`src/rtl/alu_share_arbiter.sv`:
```
// Round-robin arbiter sharing one combinational ALU among NREQ requesters.
// Define ALU_ARB_FIXED_PRIO_EN for fixed lowest-index-wins priority.
module alu_share_arbiter #(
    parameter int NREQ = 2,
    parameter int IDW  = 1
) (
    input  logic                 clk,
    input  logic                 rst_n,
    input  logic [NREQ-1:0]      req_valid,
    output logic [NREQ-1:0]      req_ready,
    input  logic [4*NREQ-1:0]    req_op,
    input  logic [32*NREQ-1:0]   req_a,
    input  logic [32*NREQ-1:0]   req_b,
    output logic [31:0]          alu_srca,
    output logic [31:0]          alu_srcb,
    output logic [3:0]           alu_ctrl,
    input  logic [31:0]          alu_result,
    input  logic                 alu_zero,
    input  logic                 alu_lt,
    input  logic                 alu_ltu,
    output logic                 rsp_valid,
    input  logic                 rsp_ready,
    output logic [IDW-1:0]       rsp_id,
    output logic [31:0]          rsp_result,
    output logic [2:0]           rsp_flags,
    output logic                 rsp_err
);

    typedef enum logic {EMPTY = 1'b0, FULL = 1'b1} state_e;

    state_e          state_q, state_d;
    logic [IDW-1:0]  ptr;
    logic [NREQ-1:0] rot;
    logic            gnt_any, grant, can_accept, illegal;
    logic [IDW-1:0]  gnt_idx, sel;
    logic [2:0]      flags_m;

    logic [IDW-1:0]  rsp_id_q, rsp_id_d;
    logic [31:0]     rsp_result_q, rsp_result_d;
    logic [2:0]      rsp_flags_q, rsp_flags_d;
    logic            rsp_err_q, rsp_err_d;

`ifdef ALU_ARB_FIXED_PRIO_EN
    assign ptr = '0;
`else
    logic [IDW-1:0] rr_ptr_q, rr_ptr_d;

    assign ptr      = rr_ptr_q;
    assign rr_ptr_d = grant ? IDW'((int'(gnt_idx) + 1) % NREQ) : rr_ptr_q;

    always_ff @(posedge clk or negedge rst_n) begin
        if (!rst_n) rr_ptr_q <= '0;
        else        rr_ptr_q <= rr_ptr_d;
    end
`endif

    // Rotate so bit 0 is the requester at the search start.
    assign rot = NREQ'({req_valid, req_valid} >> ptr);

    always_comb begin
        gnt_any = 1'b0;
        gnt_idx = '0;
        for (int k = 0; k < NREQ; k++) begin
            if (!gnt_any && rot[k]) begin
                gnt_any = 1'b1;
                gnt_idx = IDW'((int'(ptr) + k) % NREQ);
            end
        end
    end

    assign can_accept = (state_q == EMPTY) | rsp_ready;
    assign grant      = can_accept & gnt_any;
    assign sel        = grant ? gnt_idx : ptr;

    always_comb begin
        req_ready = '0;
        alu_srca  = '0;
        alu_srcb  = '0;
        alu_ctrl  = '0;
        for (int i = 0; i < NREQ; i++) begin
            if (grant && gnt_idx == IDW'(i)) req_ready[i] = 1'b1;
            if (sel == IDW'(i)) begin
                alu_srca = req_a[32*i +: 32];
                alu_srcb = req_b[32*i +: 32];
                alu_ctrl = req_op[4*i +: 4];
            end
        end
    end

    assign illegal = alu_ctrl >= 4'b1010;
    assign flags_m = {(alu_ctrl == 4'b0110) & alu_ltu,
                      (alu_ctrl == 4'b0101) & alu_lt,
                      (alu_ctrl == 4'b0001) & alu_zero};

    always_comb begin
        state_d = state_q;
        unique case (state_q)
            EMPTY: if (grant) state_d = FULL;
            FULL:  if (rsp_ready && !grant) state_d = EMPTY;
        endcase
    end

    always_comb begin
        rsp_id_d     = rsp_id_q;
        rsp_result_d = rsp_result_q;
        rsp_flags_d  = rsp_flags_q;
        rsp_err_d    = rsp_err_q;
        if (grant) begin
            rsp_id_d     = gnt_idx;
            rsp_result_d = illegal ? 32'd0 : alu_result;
            rsp_flags_d  = illegal ? 3'd0 : flags_m;
            rsp_err_d    = illegal;
        end
    end

    always_ff @(posedge clk or negedge rst_n) begin
        if (!rst_n) begin
            state_q      <= EMPTY;
            rsp_id_q     <= '0;
            rsp_result_q <= '0;
            rsp_flags_q  <= '0;
            rsp_err_q    <= 1'b0;
        end else begin
            state_q      <= state_d;
            rsp_id_q     <= rsp_id_d;
            rsp_result_q <= rsp_result_d;
            rsp_flags_q  <= rsp_flags_d;
            rsp_err_q    <= rsp_err_d;
        end
    end

    assign rsp_valid  = (state_q == FULL);
    assign rsp_id     = rsp_id_q;
    assign rsp_result = rsp_result_q;
    assign rsp_flags  = rsp_flags_q;
    assign rsp_err    = rsp_err_q;

endmodule

```
`config.mk`:
```
export PLATFORM = ihp-sg13g2
export DESIGN_NAME = alu_share_arbiter
export DESIGN_NICKNAME = d
export VERILOG_FILES = /design/src/rtl/alu_share_arbiter.sv
export SDC_FILE = /design/constraint.sdc
export NUM_CORES = 1
export LEC_CHECK = 0
export BUFFER_PORTS_ARGS = -buffer_cell sg13g2_buf_4
export CAP_MARGIN = 40
export CORE_MARGIN = 30
export CORE_UTILIZATION = 41
export DETAILED_ROUTE_END_ITERATION = 16
export PLACE_DENSITY = 0.87
export SYNTH_ARGS = -nofsm -noshare
export SYNTH_HDL_FRONTEND = slang
export SYNTH_SLANG_ARGS = --single-unit
```
`constraint.sdc`:
```
create_clock -name clk -period 2.5 [get_ports clk]
set_clock_uncertainty 0.2 [all_clocks]
set_input_delay 0.125 -clock clk [delete_from_list [all_inputs] [get_ports clk]]
set_output_delay 0.125 -clock clk [all_outputs]
set_load 0.01 [all_outputs]
```
# ---- After elaboration in Yosys (flattened, before gate mapping)
# Index checks and enable logic that the tools add are counted.
dict set report word_totals {
  reg_bits 39
  out_inout_bits 108
  word_cells 41
}
dict set report classes {
  magnitude_cmp 1
  n_eq_ne 3
  bitwise_logic 7
  addsub 2
  n_reduce_logical 6
  n_shift 1
  n_mux 15
}
# cell n
set ops {}
lappend ops {{two-way mux 32 bit} 3}
lappend ops {{two-way mux 1 bit} 9}
lappend ops {{== test 4 x 3 -> 1 bit, second input constant} 2}
lappend ops {{AND 1 bit} 4}
lappend ops {{== test 4 x 1 -> 1 bit, second input constant} 1}
lappend ops {{greater-or-equal comparator 4 bit, second input constant} 1}
lappend ops {{logical AND 1 bit} 4}
lappend ops {{two-way mux 4 bit} 1}
lappend ops {{>> shifter 4 x 1 -> 2 bit} 1}
lappend ops {{two-way mux 3 bit} 1}
lappend ops {{adder 1 bit, second input constant} 2}
lappend ops {{zero test 1 bit} 2}
lappend ops {{NOT 1 bit} 2}
lappend ops {{one-hot mux 1 bit (2 select lines)} 1}
lappend ops {{bitwise OR 1 bit} 1}

# ---- Logic depth before layout (Yosys ltp)
# Gate-level depths: netlist (run 1).
dict set report depth {
  word_depth 11
  mapped_depth 7
}

# ---- Worst setup path after synthesis (run 1)
# OpenSTA, ideal clock, no wires.
dict set report synth_path {
  path_kind {register -> output}
  startpoint {register state_q, in the netlist rsp_valid}
  endpoint {output alu_ctrl[1]}
  path_slack_ps 1260
  arrival_time_ps 915
  path_buffers 2
  stages_incl_launch_ff 7
  cell_sequence {dfrbpq_1 > nand2b_2 > a21o_1 > nand2_2 > buf_4 > buf_8 > mux2_1}
}
dict set report synth_via {
  elab_chain_cells 5
}
# element line
set synth_rtl {}
lappend synth_rtl {{start, declared} 31} ;# state_e state_q, state_d;
lappend synth_rtl {{start signal, assigned} 124} ;# state_q <= state_d;
lappend synth_rtl {{NOT 1 bit} -}
lappend synth_rtl {{bitwise OR 1 bit} 71} ;# assign can_accept = (state_q == EMPTY) | rsp_ready;
lappend synth_rtl {{AND 1 bit} 72} ;# assign grant = can_accept & gnt_any;
lappend synth_rtl {{two-way mux 1 bit} 73} ;# assign sel = grant ? gnt_idx : ptr;
lappend synth_rtl {{two-way mux 4 bit} 82} ;# if (sel == IDW'(i)) begin
lappend synth_rtl {{end, declared} 16} ;# output logic [3:0] alu_ctrl,
# Every way passes these cells.

# ---- Worst setup path in the final report (run 1)
dict set report layout_path {
  startpoint {input req_valid[0]}
  endpoint {output alu_srcb[16]}
}
dict set report layout_via {
  elab_chain_cells 8
  word_cells_on_any_way 10
  cone_classes {1 x shift; 6 x mux; 1 x bitwise; 2 x reduce/logical}
}
# element line
set layout_rtl {}
lappend layout_rtl {{start, declared} 9} ;# input logic [NREQ-1:0] req_valid,
lappend layout_rtl {{>> shifter 4 x 1 -> 2 bit *} 58} ;# assign rot = NREQ'({req_valid, req_valid} >> ptr);
lappend layout_rtl {{two-way mux 1 bit} 64} ;# if (!gnt_any && rot[k]) begin
lappend layout_rtl {{zero test 1 bit} 64}
lappend layout_rtl {{logical AND 1 bit} 64}
lappend layout_rtl {{two-way mux 1 bit} 64}
lappend layout_rtl {{AND 1 bit} 72}
lappend layout_rtl {{two-way mux 1 bit *} 73}
lappend layout_rtl {{two-way mux 32 bit *} 82}
lappend layout_rtl {{end, declared} 15} ;# output logic [31:0] alu_srcb,
# Mark *: on every way between the ends. The rest lies on a longest branch, timed or not.

==> results of run 1 <==
## metrics by stage
stage	hold slack, ps	utilization (%)	std cells
finish	20.1	88.4	612
detailed placement	78.3	80.8	561
CTS	6.47	88.4	612
floorplan	22.0	-	268
global placement	74.7	80.8	561
global route	27.4	88.4	612
## final timing paths
path | start | endpoint | slack (ps) | depth (start not counted)
max in group asynchronous | rst_n | rsp_result[3] | 1220 | 4
max | req_valid[0] | alu_srcb[16] | 430 | 9
min in group asynchronous | rst_n | rsp_result[15] | 270 | 2
min reg2reg | rsp_result[18] | rsp_result[18] | 90 | 2
min | req_op[6] | rsp_flags[1] | 20 | 4
max reg2reg | rsp_valid | rsp_result[7] | 740 | 6
## power groups by stage
stage	Sequential (mW)	Clock [mW]	Combinational, mW
after floorplan	1.00	0	0.301
after detailed placement	0.993	0	0.834
after global routing	0.994	0.304	0.944
after CTS	0.984	0.277	0.881
after global placement	0.990	0	0.819
final	0.990	0.279	0.894
## placed cells by master, fill, tap and decap left out, types with 6 or more instances in the layout
cell           synthesis  routed
inv_1                 36      37
dfrbpq_1              39      39
buf_1                  3      26
mux2_1                68      68
nand2_1               38      38
a21o_1                 6       6
nor2_1                 6       6
o21ai_1               40      40
dlygate4sd3_1          0      41
buf_4                  4     292
## registers in the layout (all words and copies together), names as in the netlist
| name | cells |
|---|---|
| rsp_result | 32 |
| rsp_flags | 3 |
| ptr | 1 |
| rsp_err | 1 |
| rsp_id | 1 |
| rsp_valid | 1 |
## worst max-delay path: stages
cell and delay [ps]:
dlygate4sd3_1 380, buf_4 110, nor2b_1 140, a21oi_2 110
nand2_2 100, buf_1 200, buf_1 260, mux2_1 230
buf_4 90
## logic make-up after synthesis
family | Yosys count | share of synthesized area [%]
flip-flops | 39 | 42.6
buffers and inverters | 52 | 8.62
AO/OA/AOI/OAI | 49 | 10.5
multiplexers | 68 | 27.5
AND/OR/NAND/NOR | 60 | 10.7
## layer usage
layer	routed length (um)	vias to the layer above	GRT usage [%]
Metal1	-	1618	-
Metal2	15900	1835	38.6
Metal3	9670	182	17.0
Metal4	2000	12	1.80
Metal5	287	-	0.438
## final cells by class
type | count | area [um2] | area share (%)
clock inverters | 1 | 5.44 | 0.0579
repair buffers | 350 | 4970 | 52.9
multi-input cells | 177 | 2180 | 23.3
flip-flops and latches | 39 | 1910 | 20.3
clock buffers | 9 | 131 | 1.39
inverters | 36 | 196 | 2.09
## cell usage after synthesis, drive strengths merged
cell     n
a21o     6
a21oi    3
and2     2
buf     16
dfrbpq  39
inv     36
mux2    68
nand2   39
nand2b   2
nand3    3
nand4    2
nor2     6
nor2b    2
nor3     2
o21ai   40
or2      1
or3      1
==> run summary, run 1 <==
Status = finished clean
Vias in the first global route = 3726
Drt first pass iters = 4
Clock tree buffer depth = 2
Worst vdd ir = 3.47 mV
Yosys reg bits = 39
Clock power share = 12.9%
Final setup violation count = 0
Syn nets = 444
Required time worst endpoint = 2170 ps
Max-fanout violation count = 0
Post-CTS Setup Repair Bufs = 0
Synth Warn # = 1
Top cells by area, synth = dfrbpq_1 (43%), mux2_1 (28%), o21ai_1 (8.1%)
Well Taps = 0
Crit path time final = 2070 ps
Final Max Slew Viols = 0
Post-DRT Antenna Nets = 0
Grt total ovfl = 0
Routed len/inst = 45.5 um
Final #Nets = 789
Pin count of the biggest net entering global routing = 9
CP Data Arrival Time = 1750 ps
Fillcell total = 333
Initial antenna violation count = 0
RSZ-0062 raised after global routing = false
DRT iter0 DRCs = 302
Period utilization = 82.9%
Routed vias = 3647
Distinct cell type count after synthesis = 23
PwrDens = 230 nW/um2
Fraction of layout cells with a size suffix above 1 = 48.2%
Hpwl dp = 22.8 mm
Worst slew pin tran = 257 ps
Final worst slack = 427 ps
Worst Setup End Kind = primary output
Initial core utilization = 42.2%
CTS buffer count = 9
H-tree depth = 3
GRT Util Overall = 13.8%
Port buffer count = 283
Hold_buf cts = 41
Sum Neg Setup Slack = 0 ps
Syn Inst Count = 268
Startpoint Class = input pin
Netlist Area Pre-Place = 4480 um2
Area leader, netlist = dfrbpq_1
Routed WL = 27.8 mm
Vias/cell = 5.96
P_leak = 200 nW
CTS tree = done
Rel. slew slack = 89.7%
Die W = 165 um
Die H = 165 um
DP Area = 8590 um2
First-pass GRT wire length = 37.3 mm
Worst-path clk slew = 50 ps
N_diodes = 0
Max cap viols = 0
Finished Cell Area = 9390 um2
Post-synth top area share = 42.6%
Layout area overhead = 110%
Core Area = 10600 um2
Die footprint = 27100 um2
Flop pwr share = 45.8%
Root Driver = buf_4
P_sw = 544 uW
DR DRC count = 0
Tot Pwr = 2.16 mW
Global placement routability congestion = 0.656
Final Hold Fails = 0
Switching share of power = 25.1%
Critical path class = in2out
Internal = 1.62 mW
Critical Path Fanout Max = 8
Combinational Power Share = 41.3%
Resized Gates After CTS = 0
IO Count = 284
FP Rows = 27
Pre-CTS setup slack = 816 ps
Achievable Freq = 482 MHz
Worst min path class = in2reg
Avg Inst Size Synth = 16.7 um2
Latest clock arrival within the worst-skew pair = 220 ps
# clock sinks = 39
Sequential area share after synthesis = 42.6%
No activity file was read; power rests on OpenSTA's default activity.
==> inputs of run 2 (changes only) <==
- CORE_UTILIZATION: 41 -> 39
- PLACE_DENSITY: 0.87 -> 0.83
- clock period: 2.5 -> 2.1 ns (I/O delays scaled with it)
==> run 2 against run 1 <==
  * Final cell count increased by 0.82%
  * Sequential power increased by 18%
  * Sequential cell count unchanged
  * Routed wire length decreased by 7.1%
  * Combinational power increased by 19%
  * Die area increased by 3.2%
  * Critical path depth unchanged
  * Final area increased by 0.58%
  * Clock power increased by 15%
==> run summary, run 2 (same netlist as run 1, synthesis figures left out) <==
Most frequent cells in the layout = buf_4 (292), mux2_1 (68), dlygate4sd3_1 (43), o21ai_1 (40), dfrbpq_1 (39)
Die footprint = 28000 um2
Pin count of the biggest net entering global routing = 9
CP Data Arrival Time = 1840 ps
DRT iter0 DRCs = 198
N_diodes = 0
Finished Cell Area = 9450 um2
Max-fanout violation count = 0
DP Area = 8610 um2
Status = finished clean
Required time worst endpoint = 2000 ps
Routed len/inst = 41.9 um
Vias/cell = 5.56
Startpoint Class = input pin
Fraction of layout cells with a size suffix above 1 = 47.8%
Max cap viols = 0
Post-DRT Antenna Nets = 0
Worst-path clk slew = 40 ps
Port buffer count = 283
IO Count = 284
Worst vdd ir = 4.35 mV
Critical Path Fanout Max = 8
Period utilization = 92.5%
Final Hold Fails = 0
Drt first pass iters = 4
GRT busiest layer = Metal2
Rel. slew slack = 90.2%
Crit path time final = 1940 ps
Initial antenna violation count = 0
Root Driver = buf_4
Clock tree buffer depth = 2
Core Area = 11300 um2
Worst slew pin tran = 246 ps
First-pass GRT wire length = 34.3 mm
Final setup violation count = 0
Routed WL = 25.8 mm
Critical path class = in2reg
GR Util Metal3 = 15.0%
Grt total ovfl = 0
Metal2 Usage GRT = 34.9%
Worst min path class = in2reg
Die W = 167 um
Number of flip-flops in the largest register = 32
RSZ-0062 raised after global routing = false
Final #Nets = 794
Die H = 167 um
DR DRC count = 0
H-tree depth = 3
Leading cell type in the layout, fill and taps excluded = buf_4
Achievable Freq = 515 MHz
Routed vias = 3433
P_leak = 230 nW
Final Max Slew Viols = 0
Grt Metal4 use = 0.570%
CTS buffer count = 9
Vias in the first global route = 3329
# clock sinks = 39
PwrDens = 270 nW/um2
Sum Neg Setup Slack = 0 ps
Latest clock arrival within the worst-skew pair = 220 ps
CTS tree = done
Initial core utilization = 39.7%
GRT Util Overall = 12.1%
Layout area overhead = 111%
Well Taps = 0
Worst Setup End Kind = flip-flop
Global placement routability congestion = 0.649
Hpwl dp = 22.2 mm
FP Rows = 28
-- run 2: changes by cell type in the layout (fill, tap and decap cells not counted), sizes merged --
cell	delta
buf	+3
dlygate4sd3	+2
-- run 2: timing repair --
action                                  4_1_cts  5_1_grt
hold buffers                                 43        0
setup buffers                                 0        0
endpoints found under the setup margin        0        0
hold endpoints to repair                     43        0
resized for setup                             0        0
-- run 2: layer usage --
layer,share of wire (%),vias to the layer above,wire length (um)
Metal4,5.1,10,1310
Metal3,35,130,9080
Metal5,0.46,-,120
Metal1,-,1622,-
Metal2,59,1671,15300
-- run 2: layout make-up --
cell class / count / area (um2)
multi-input combinational: 177 / 2180
inverter: 36 / 196
clock inverter: 1 / 5.44
timing repair buffer: 355 / 5020
fill: 425 / 1830
clock buffer: 9 / 131
sequential: 39 / 1910
-- run 2: worst paths after layout --
| kind | slack [ps] | end | from | cells after the start |
|---|---|---|---|---|
| setup reg to reg | 270 | rsp_flags[2] | rsp_valid | 7 |
| setup / recovery | 160 | rsp_flags[2] | req_valid[0] | 9 |
| min in group asynchronous | 270 | rsp_result[19] | rst_n | 2 |
| max in group asynchronous | 920 | rsp_result[1] | rst_n | 4 |
| hold / removal | 10 | rsp_flags[1] | req_op[4] | 4 |
| hold reg to reg | 90 | rsp_result[5] | rsp_result[5] | 2 |
-- run 2: report_power, final --
group / total, mW / switching (mW) / internal, mW
Sequential: 1.17 / 0.0404 / 1.13
Clock: 0.321 / 0.163 / 0.158
Combinational: 1.06 / 0.417 / 0.640
-- run 2: stage by stage --
| stage | cells | utilization, % | total power [mW] | hold WS [ps] | setup slack [ps] |
|---|---|---|---|---|---|
| final | 617 | 83.8 | 2.55 | 13.3 | 158 |
| after global routing | 617 | 83.8 | 2.65 | 4.66 | 33.0 |
| after CTS | 617 | 83.8 | 2.55 | 2.53 | 151 |
| after detailed placement | 564 | 76.3 | 2.18 | 78.4 | 504 |
| after global placement | 564 | 76.3 | 2.16 | 74.8 | 534 |
| after floorplan | 268 | - | 1.55 | 2.01 | 880 |
-- run 2: critical path, stage by stage --
cell           delay, ps
dlygate4sd3_1        360
buf_4                100
nor2b_1              130
a21oi_2              110
nand2_2               60
buf_1                190
mux2_1               230
o21ai_1              140
dlygate4sd3_1        420
